File: config.mk
export PLATFORM = asap7
export DESIGN_NAME = led_band_scan_sequencer_flat
export DESIGN_NICKNAME = d
export VERILOG_FILES = /design/src/rtl/led_band_scan_sequencer_if.sv /design/src/rtl/led_band_scan_sequencer.sv /design/src/flat_wrapper.sv
export SDC_FILE = /design/constraint.sdc
export NUM_CORES = 1
export LEC_CHECK = 0
export BUFFER_PORTS_ARGS = -buffer_cell BUFx2_ASAP7_75t_R
export CORE_MARGIN = 1.2
export CORE_UTILIZATION = 44
export CORNER = BC
export CTS_CLUSTER_DIAMETER = 5
export CTS_CLUSTER_SIZE = 40
export DETAILED_ROUTE_END_ITERATION = 8
export GPL_ROUTABILITY_DRIVEN = 0
export PLACE_DENSITY_LB_ADDON = 0.12
export SYNTH_ARGS = -nofsm -noshare
export SYNTH_HDL_FRONTEND = slang
export SYNTH_SLANG_ARGS = --single-unit
File: constraint.sdc
# times in ps, capacitances in fF
create_clock -name clk -period 560 [get_ports clk]
set_clock_uncertainty 10 [all_clocks]
set_input_delay 112 -clock clk [delete_from_list [all_inputs] [get_ports clk]]
set_output_delay 112 -clock clk [all_outputs]
set_load 2 [all_outputs]
File: src/rtl/led_band_scan_sequencer_if.sv
// led_band_scan_sequencer_if
// Control inputs and scan-timing outputs of the LED band scan sequencer.
// The sequencer connects through the master modport. The consumer or stimulus
// side connects through the slave modport.
// Optional macro SCAN_FREERUN_EN adds the free_run control input.
`timescale 1ns/1ps
interface led_band_scan_sequencer_if #(
  parameter int NB_LED_COLUMN = 32,
  parameter int BIT_PER_COLOR = 8,
  parameter int NB_0_LSB      = 1,
  parameter int NB_ANGLES     = 128
);
  localparam int NB_BITS = BIT_PER_COLOR + NB_0_LSB;
  localparam int AW      = (NB_ANGLES > 1) ? $clog2(NB_ANGLES) : 1;
  localparam int RW      = (NB_LED_COLUMN > 1) ? $clog2(NB_LED_COLUMN) : 1;
  localparam int BW      = (NB_BITS > 1) ? $clog2(NB_BITS) : 1;

  // Control inputs
  logic          enable;
  logic          angle_tick;
  logic          index_tick;
  logic          overrun_clr;
`ifdef SCAN_FREERUN_EN
  logic          free_run;
`endif

  // Scan timing and index outputs
  logic          SCLK;
  logic          LAT;
  logic [AW-1:0] angle;
  logic [RW-1:0] row;
  logic [1:0]    color;
  logic [BW-1:0] bit_sel;
  logic          busy;
  logic          scan_done;
  logic          overrun;

`ifdef SCAN_FREERUN_EN
  modport master (
    input  enable, angle_tick, index_tick, overrun_clr, free_run,
    output SCLK, LAT, angle, row, color, bit_sel, busy, scan_done, overrun
  );
  modport slave (
    output enable, angle_tick, index_tick, overrun_clr, free_run,
    input  SCLK, LAT, angle, row, color, bit_sel, busy, scan_done, overrun
  );
`else
  modport master (
    input  enable, angle_tick, index_tick, overrun_clr,
    output SCLK, LAT, angle, row, color, bit_sel, busy, scan_done, overrun
  );
  modport slave (
    output enable, angle_tick, index_tick, overrun_clr,
    input  SCLK, LAT, angle, row, color, bit_sel, busy, scan_done, overrun
  );
`endif
endinterface

File: src/rtl/led_band_scan_sequencer.sv
// led_band_scan_sequencer
// This is the timing master for one LED band. It tracks the rotor angle from
// sensor ticks. It runs one shift-and-latch scan per accepted angle tick, which
// produces SCLK, LAT and the row/color/bit_sel indices for the band controller.
// A tick that arrives while a scan is still running sets a sticky overrun flag.
// Optional macro SCAN_FREERUN_EN: adds free_run. When free_run is set, scans
// repeat back to back at a constant angle.
`timescale 1ns/1ps
module led_band_scan_sequencer #(
  parameter int NB_LED_COLUMN = 32,
  parameter int BIT_PER_COLOR = 8,
  parameter int NB_0_LSB      = 1,
  parameter int NB_ANGLES     = 128,
  parameter int SCLK_HALF     = 4,
  parameter int LAT_CYCLES    = 4
) (
  input  logic                      clk,
  input  logic                      rst,
  led_band_scan_sequencer_if.master bus
);
  localparam int NB_BITS = BIT_PER_COLOR + NB_0_LSB;
  localparam int AW      = (NB_ANGLES > 1) ? $clog2(NB_ANGLES) : 1;
  localparam int RW      = (NB_LED_COLUMN > 1) ? $clog2(NB_LED_COLUMN) : 1;
  localparam int BW      = (NB_BITS > 1) ? $clog2(NB_BITS) : 1;
  // One counter times both the bit period and the latch pulse.
  localparam int CYC_MAX = (2 * SCLK_HALF > LAT_CYCLES) ? 2 * SCLK_HALF : LAT_CYCLES;
  localparam int CW      = (CYC_MAX > 1) ? $clog2(CYC_MAX) : 1;

  localparam logic [AW-1:0] ANGLE_LAST = AW'(NB_ANGLES - 1);
  localparam logic [RW-1:0] ROW_LAST   = RW'(NB_LED_COLUMN - 1);
  localparam logic [BW-1:0] BMAX       = BW'(NB_BITS - 1);
  localparam logic [1:0]    COLOR_LAST = 2'd2;
  localparam logic [CW-1:0] BIT_LAST   = CW'(2 * SCLK_HALF - 1);
  localparam logic [CW-1:0] HIGH_FIRST = CW'(SCLK_HALF);
  localparam logic [CW-1:0] LAT_LAST   = CW'(LAT_CYCLES - 1);

  typedef enum logic [1:0] {
    ST_IDLE  = 2'd0,
    ST_SHIFT = 2'd1,
    ST_LATCH = 2'd2
  } state_t;

  state_t        state_q, state_d;
  logic [CW-1:0] cyc_q, cyc_d;
  logic [RW-1:0] row_q, row_d;
  logic [1:0]    color_q, color_d;
  logic [BW-1:0] bit_q, bit_d;
  logic [AW-1:0] angle_q, angle_d;
  logic [AW-1:0] acnt_q, acnt_d;
  logic          sclk_q, sclk_d;
  logic          lat_q, lat_d;
  logic          busy_q, busy_d;
  logic          done_q, done_d;
  logic          ovr_q, ovr_d;

  logic          fr_s;
  logic          start_s;
  logic          restart_s;
  logic          last_bit_s;
  logic          ovr_set_s;

`ifdef SCAN_FREERUN_EN
  assign fr_s = bus.free_run;
`else
  assign fr_s = 1'b0;
`endif

  // A scan can start only from IDLE, on an angle tick, while enabled.
  assign start_s    = (state_q == ST_IDLE) && bus.angle_tick && bus.enable;
  // A back-to-back restart at the end of the latch phase is possible only in free-run mode.
  assign restart_s  = fr_s && bus.enable;
  assign last_bit_s = (row_q == ROW_LAST) && (color_q == COLOR_LAST) && (bit_q == '0);
  // A tick that arrives during a scan is dropped and reported, except in free-run mode.
  assign ovr_set_s  = bus.angle_tick && (state_q != ST_IDLE) && !fr_s;

  // Angle counter: index_tick forces 0 and has priority over angle_tick, which increments with wrap.
  always_comb begin
    acnt_d = acnt_q;
    if (bus.index_tick) begin
      acnt_d = '0;
    end else if (bus.angle_tick) begin
      if (acnt_q == ANGLE_LAST) begin
        acnt_d = '0;
      end else begin
        acnt_d = acnt_q + AW'(1);
      end
    end else begin
      acnt_d = acnt_q;
    end
  end

  // Scan FSM: state, the bit/latch cycle counter, the scan indices and the scan_done pulse.
  always_comb begin
    state_d = state_q;
    cyc_d   = cyc_q;
    row_d   = row_q;
    color_d = color_q;
    bit_d   = bit_q;
    angle_d = angle_q;
    done_d  = 1'b0;
    case (state_q)
      ST_IDLE: begin
        cyc_d = '0;
        if (start_s) begin
          state_d = ST_SHIFT;
          row_d   = '0;
          color_d = 2'd0;
          bit_d   = BMAX;
          // The counter value after this tick is the angle used for the whole scan.
          angle_d = acnt_d;
        end else begin
          row_d   = '0;
          color_d = 2'd0;
          bit_d   = '0;
        end
      end
      ST_SHIFT: begin
        if (cyc_q == BIT_LAST) begin
          cyc_d = '0;
          if (last_bit_s) begin
            state_d = ST_LATCH;
          end else if (bit_q == '0) begin
            bit_d = BMAX;
            if (color_q == COLOR_LAST) begin
              color_d = 2'd0;
              row_d   = row_q + RW'(1);
            end else begin
              color_d = color_q + 2'd1;
            end
          end else begin
            bit_d = bit_q - BW'(1);
          end
        end else begin
          cyc_d = cyc_q + CW'(1);
        end
      end
      ST_LATCH: begin
        if (cyc_q == LAT_LAST) begin
          cyc_d  = '0;
          done_d = 1'b1;
          if (restart_s) begin
            state_d = ST_SHIFT;
            row_d   = '0;
            color_d = 2'd0;
            bit_d   = BMAX;
          end else begin
            state_d = ST_IDLE;
            row_d   = '0;
            color_d = 2'd0;
            bit_d   = '0;
          end
        end else begin
          cyc_d = cyc_q + CW'(1);
        end
      end
      default: begin
        state_d = ST_IDLE;
        cyc_d   = '0;
        row_d   = '0;
        color_d = 2'd0;
        bit_d   = '0;
      end
    endcase
  end

  // Output waveform decode. It uses the next state, so SCLK/LAT/busy are registered and aligned with the indices.
  always_comb begin
    sclk_d = 1'b0;
    lat_d  = 1'b0;
    busy_d = 1'b0;
    case (state_d)
      ST_SHIFT: begin
        busy_d = 1'b1;
        if (cyc_d >= HIGH_FIRST) begin
          sclk_d = 1'b1;
        end else begin
          sclk_d = 1'b0;
        end
      end
      ST_LATCH: begin
        busy_d = 1'b1;
        lat_d  = 1'b1;
      end
      default: begin
        busy_d = 1'b0;
      end
    endcase
  end

  // Sticky overrun flag. A set takes priority over a clear in the same cycle.
  always_comb begin
    ovr_d = ovr_q;
    if (ovr_set_s) begin
      ovr_d = 1'b1;
    end else if (bus.overrun_clr) begin
      ovr_d = 1'b0;
    end else begin
      ovr_d = ovr_q;
    end
  end

  // State and output registers. Reset aborts any scan at once, with no latch pulse.
  always_ff @(posedge clk) begin
    if (rst) begin
      state_q <= ST_IDLE;
      cyc_q   <= '0;
      row_q   <= '0;
      color_q <= 2'd0;
      bit_q   <= '0;
      angle_q <= '0;
      acnt_q  <= '0;
      sclk_q  <= 1'b0;
      lat_q   <= 1'b0;
      busy_q  <= 1'b0;
      done_q  <= 1'b0;
      ovr_q   <= 1'b0;
    end else begin
      state_q <= state_d;
      cyc_q   <= cyc_d;
      row_q   <= row_d;
      color_q <= color_d;
      bit_q   <= bit_d;
      angle_q <= angle_d;
      acnt_q  <= acnt_d;
      sclk_q  <= sclk_d;
      lat_q   <= lat_d;
      busy_q  <= busy_d;
      done_q  <= done_d;
      ovr_q   <= ovr_d;
    end
  end

  assign bus.SCLK      = sclk_q;
  assign bus.LAT       = lat_q;
  assign bus.angle     = angle_q;
  assign bus.row       = row_q;
  assign bus.color     = color_q;
  assign bus.bit_sel   = bit_q;
  assign bus.busy      = busy_q;
  assign bus.scan_done = done_q;
  assign bus.overrun   = ovr_q;

endmodule

File: src/flat_wrapper.sv
// flat-port wrapper written by rule: the top's interface ports become plain ports
module led_band_scan_sequencer_flat 
#(
  parameter int NB_LED_COLUMN = 32,
  parameter int BIT_PER_COLOR = 8,
  parameter int NB_0_LSB      = 1,
  parameter int NB_ANGLES     = 128,
  parameter int SCLK_HALF     = 4,
  parameter int LAT_CYCLES    = 4
)
  (clk, rst, bus_enable, bus_angle_tick, bus_index_tick, bus_overrun_clr, bus_SCLK, bus_LAT, bus_angle, bus_row, bus_color, bus_bit_sel, bus_busy, bus_scan_done, bus_overrun);
  led_band_scan_sequencer_if #(.NB_LED_COLUMN(NB_LED_COLUMN), .BIT_PER_COLOR(BIT_PER_COLOR), .NB_0_LSB(NB_0_LSB), .NB_ANGLES(NB_ANGLES)) bus_i ();
  input  logic clk;
  input  logic rst;
  input wire logic [$bits(bus_i.enable)-1:0] bus_enable;
  input wire logic [$bits(bus_i.angle_tick)-1:0] bus_angle_tick;
  input wire logic [$bits(bus_i.index_tick)-1:0] bus_index_tick;
  input wire logic [$bits(bus_i.overrun_clr)-1:0] bus_overrun_clr;
  output wire logic [$bits(bus_i.SCLK)-1:0] bus_SCLK;
  output wire logic [$bits(bus_i.LAT)-1:0] bus_LAT;
  output wire logic [$bits(bus_i.angle)-1:0] bus_angle;
  output wire logic [$bits(bus_i.row)-1:0] bus_row;
  output wire logic [$bits(bus_i.color)-1:0] bus_color;
  output wire logic [$bits(bus_i.bit_sel)-1:0] bus_bit_sel;
  output wire logic [$bits(bus_i.busy)-1:0] bus_busy;
  output wire logic [$bits(bus_i.scan_done)-1:0] bus_scan_done;
  output wire logic [$bits(bus_i.overrun)-1:0] bus_overrun;
  assign bus_i.enable = bus_enable;
  assign bus_i.angle_tick = bus_angle_tick;
  assign bus_i.index_tick = bus_index_tick;
  assign bus_i.overrun_clr = bus_overrun_clr;
  assign bus_SCLK = bus_i.SCLK;
  assign bus_LAT = bus_i.LAT;
  assign bus_angle = bus_i.angle;
  assign bus_row = bus_i.row;
  assign bus_color = bus_i.color;
  assign bus_bit_sel = bus_i.bit_sel;
  assign bus_busy = bus_i.busy;
  assign bus_scan_done = bus_i.scan_done;
  assign bus_overrun = bus_i.overrun;
  led_band_scan_sequencer #(.NB_LED_COLUMN(NB_LED_COLUMN), .BIT_PER_COLOR(BIT_PER_COLOR), .NB_0_LSB(NB_0_LSB), .NB_ANGLES(NB_ANGLES), .SCLK_HALF(SCLK_HALF), .LAT_CYCLES(LAT_CYCLES)) u_core (.clk(clk), .rst(rst), .bus(bus_i));
endmodule
* After elaboration in Yosys (flattened, before gate mapping)
Index checks and enable logic that the tools add are counted.
Word-level totals: register bits 35, input bits 6, output and inout port bits 23, word-level logic and storage cells 85
Cells by class: $add $sub $neg 5, $lt $le $gt $ge 1, equality and inequality tests 14, multiplexer cells 35, bitwise gates (word level) 2, reductions and logical operators 16
Operators by type and width (number):
- $mux 5 | 5
- $mux 7 | 3
- $mux 4 | 5
- $mux 2 | 9
- $pmux 4 s3 | 1
- $pmux 5 s2 | 1
- $ne 2x1->1 const B | 4
- $add 7x1->7 const B | 1
- $eq 7x7->1 const B | 1
- $eq 2x2->1 const B | 3
- $mux 1 | 6
- $mux 3 | 2
- $pmux 2 s3 | 1
- $pmux 3 s2 | 1
- $reduce_or 2->1 | 3
- $add 5x1->5 const B | 1
- $eq 5x5->1 const B | 1
- $logic_and 1x1->1 | 5
- $reduce_and 5->1 | 1
- $eq 2x1->1 const B | 2
- $logic_not 4->1 | 1
- $pmux 2 s2 | 1
- $reduce_and 4->1 | 1
- $reduce_bool 2->1 | 2
- other kinds (11) | 12

* Logic depth before layout (Yosys ltp)
depth after elaboration 9, depth in mapped cells 7, depth with buffers taken out 5

* Least setup slack after synthesis
Ideal clock, no wire load.
kind input -> register, from input bus_angle_tick, to register u_core.angle_q[6] (netlist: u_core.bus.angle[6]), setup time 14.1 ps, arrival time 235.0 ps, required time 535.9 ps, setup slack 300.9 ps, stages on the path 5, buffers on the path 0, path through INVx2 > OR5x1 > OR3x1 > OR5x1 > NAND3x1
Between the ends: word-level cells in the longest chain between the ends 3, elaborated cells on any way between the ends 5, classes of those cells mux (2); reduce/logical (3)
RTL lines:
- start: declaration | RTL line flat_wrapper.sv:16 | input wire logic [$bits(bus_i.angle_tick)-1:0] bus_angle_tick;
- $logic_and 1x1->1 (2 in series) | RTL line led_band_scan_sequencer.sv:69 | assign start_s = (state_q == ST_IDLE) && bus.angle_tick && bus.enable;
- $reduce_and 2->1 (no line)
- end signal: assignment | RTL line led_band_scan_sequencer.sv:223 | angle_q <= angle_d;
- end: declaration | RTL line led_band_scan_sequencer.sv:48 | logic [AW-1:0] angle_q, angle_d;
Parallel ways exist; a longest one is shown, timed or not. A chain may end at the register's enable or synchronous reset.

* Worst setup path in the final report
from register u_core.lat_q (netlist: u_core.bus.LAT), to output bus_LAT
RTL lines:
- start: declaration | RTL line led_band_scan_sequencer.sv:51 | logic lat_q, lat_d;
- start signal: assignment | RTL line led_band_scan_sequencer.sv:226 | lat_q <= lat_d;
- end: declaration | RTL line flat_wrapper.sv:20 | output wire logic [$bits(bus_i.LAT)-1:0] bus_LAT;
No word-level cell between the ends.

==> summary.md <==
| Metric | Value |
|---|---|
| Outcome | `completed` |
| Final setup viols | `0` |
| Warnings, synthesis | `1` |
| DRT antenna net count | `0` |
| Drt first pass iters | `3` |
| Crit path capture type | `primary output` |
| Pwr/cell area | `between 6000 and 7000 nW/um2` |
| #FFs+latches synth | `34` |
| Worst Path Required | `438 ps` |
| Synthesized instance count | `approximately 190` |
| Final Hold Vio Count | `0` |
| Arr. time, crit path | `between 100 and 150 ps` |
| Clock Latency Late Sink | `38 ps` |
| H-tree Lvls | `2` |
| Final Cycle Share | `0.4677` |
| Cell area after layout | `roughly 28 um2` |
| Leakage power | `about 0.017 uW` |
| Crit path time final | `between 200 and 300 ps` |
| Max VDD drop | `approximately 1700 uV` |
| Sequential area share after synthesis | `0.4069` |
| Slew Limit Fails | `0` |
| WL per Instance | `around 1.6 um` |
| Hold buffer count at cts | `0` |
| I/O pins | `29` |
| First-pass GRT wire length | `approximately 740 um` |
| Register Area | `9.914 um2` |
| # port buffers | `28` |
| Clock Root Buffer | `BUFx2` |
| TNS Setup | `0 ps` |
| Vias per cell | `slightly above 6` |
| Setup bufs post-CTS | `0` |
| CTS Buf Count | `5` |
| Post-detail-place hpwl | `about 330 um` |
| Clock Path Buffers | `2` |
| Worst-path clk slew | `23 ps` |
| Die footprint | `96.85 um2` |
| Slew headroom | `0.7072` |
| CTS tree | `done` |
| GRT Residual Overflow | `0` |
| Die width | `9.841 um` |
| Hold Path Stages | `1` |
| Antenna Cells | `0` |
| DR iter-0 viols | `17` |
| Share of cells above drive strength 1 | `0.3318` |
| Synthesized cell area | `24.36 um2` |
| Synth async-reset ratio | `0` |
| Vias in the first global route | `approximately 1600` |
| DRC | `0` |
| Startpoint types | `flip-flop` |
| Die Y | `between 9 and 10 um` |
| Most frequent cells in the layout | `34 x BUFx2, 34 x DFFHQNx1, 29 x INVx1` |
| Critical path type | `reg2out` |
| Clock sinks | `34` |
| # resized after CTS | `0` |
| Fin nets | `approximately 220` |
| Total power draw | `approximately 180 uW` |
| Mean Syn Cell Area | `0.1310 um2` |
| Share of the synthesized area in the top cell type | `0.4069` |
| Layout area overhead | `16.28%` |
| CORE AREA | `~54 um2` |
| Multi-input gate area | `roughly 13 um2` |
| Post-Route WL | `between 400 and 500 um` |
| Hold Crit Class | `reg2reg` |
| GRT Util Overall | `0.05866` |
| Initial Util | `0.4517` |
| Most used flip-flop cell after synthesis | `DFFHQNx1` |
| Post-synth cell types | `34` |
| Worst slew pin tran | `roughly 94 ps` |
| Max Cap Viol | `0` |
| Worst reg2reg path depth | `5` |
| Routed via count | `approximately 1700` |
| Fill cell count | `293` |
| Syn_nets | `approximately 190` |
| Largest net degree at the start of global routing | `25` |
| Placed standard-cell area | `27.54 um2` |
| CP Max Fanout | `7` |
| Largest cells by area after synthesis | `DFFHQNx1 41%, AOI21x1 5.3%, INVx1 5.2%` |
| Row count | `27` |
| Maximum clock frequency | `3818 MHz` |
| RSZ-0062 raised after global routing | `false` |
| Leading area contributor after synthesis | `DFFHQNx1` |
==> registers in the layout, indices dropped and copies added, names as in the netlist <==
signal	flops
u_core.acnt_q	7
u_core.bus.angle	7
u_core.bus.row	5
u_core.bus.bit_sel	4
u_core.cyc_q	3
u_core.bus.color	2
u_core.bus.LAT	1
u_core.bus.SCLK	1
u_core.bus.busy	1
u_core.bus.overrun	1
u_core.bus.scan_done	1
u_core.state_q	1
==> report_power, final <==
group	internal [uW]	leakage (uW)	switching [uW]
Combinational	8.82	0.0104	12.2
Clock	30.6	0.000576	31.1
Sequential	94.1	0.00558	2.45
Total	133	0.0166	45.8
==> cell families (layout without fill, tap and decap cells) <==
kind of cell              count (synthesis)  in the layout  synth area share
and+or+nand+nor                          70             70            0.2795
AOI/OAI and AO/OA                        39             39            0.1927
buffers and inverters                    36             67           0.07481
DFF                                      34             34            0.4069
xor gates and xnor gates                  7              7           0.04608
==> cells in the mapped netlist, types with 2 or more instances <==
master / count
NAND3x1: 2
INVx2: 2
AO21x1: 6
DFFHQNx1: 34
OR4x1: 4
AND4x1: 2
OR2x2: 3
BUFx3: 2
BUFx2: 2
OAI21x1: 6
AOI21x1: 11
INVx1: 29
NAND2x1: 12
XNOR2x2: 3
OA211x2: 4
AND5x1: 3
OR5x1: 6
OA21x2: 4
AND3x1: 5
AND2x2: 9
XOR2x2: 4
NOR2x1: 12
OR3x1: 7
AOI211x1: 4
==> path summary, 6_finish.rpt <==
check,startpoint,endpoint,slack [ps]
worst min register to register,u_core.bus.row[4],u_core.bus.row[4],30
worst min-delay path,u_core.bus.row[4],u_core.bus.row[4],30
worst max register to register,u_core.bus.row[0],u_core.bus.bit_sel[2],343
worst max-delay path,u_core.bus.LAT,bus_LAT,298
==> metal layers <==
| metal | up-vias | track usage | routed length, um |
|---|---|---|---|
| M1 | 689 | - | - |
| M2 | 863 | 0.1239 | 170 |
| M3 | 87 | 0.1178 | 217 |
| M4 | 17 | 0.02442 | 32 |
| M5 | 0 | 0.01892 | 12 |
| M6 | 0 | 0 | 0 |
| M7 | - | 0 | 0 |
==> cell type report <==
class	count	area share
multi-input combinational	116	0.4457
tap	54	0.05558
inverter	31	0.04889
clock buffer	8	0.02779
sequential	34	0.3500
timing repair buffer	28	0.07205
==> critical path: stages, from the launching register on <==
cell	delay, ps
DFFHQNx1	59
INVx2	21
BUFx2	21
==> stage by stage <==
stage | setup slack [ps] | util | hold slack [ps] | cells
after floorplan | 300.9 | - | 26.73 | 186
after global placement | 279.4 | 0.5107 | 28.53 | 263
after detailed placement | 277.9 | 0.5107 | 29.52 | 263
after CTS | 296.6 | 0.5253 | 30.08 | 271
after global routing | 290.8 | 0.5253 | 32.94 | 271
final | 298.1 | 0.5253 | 29.57 | 271
(Power assumes the default switching activity.)
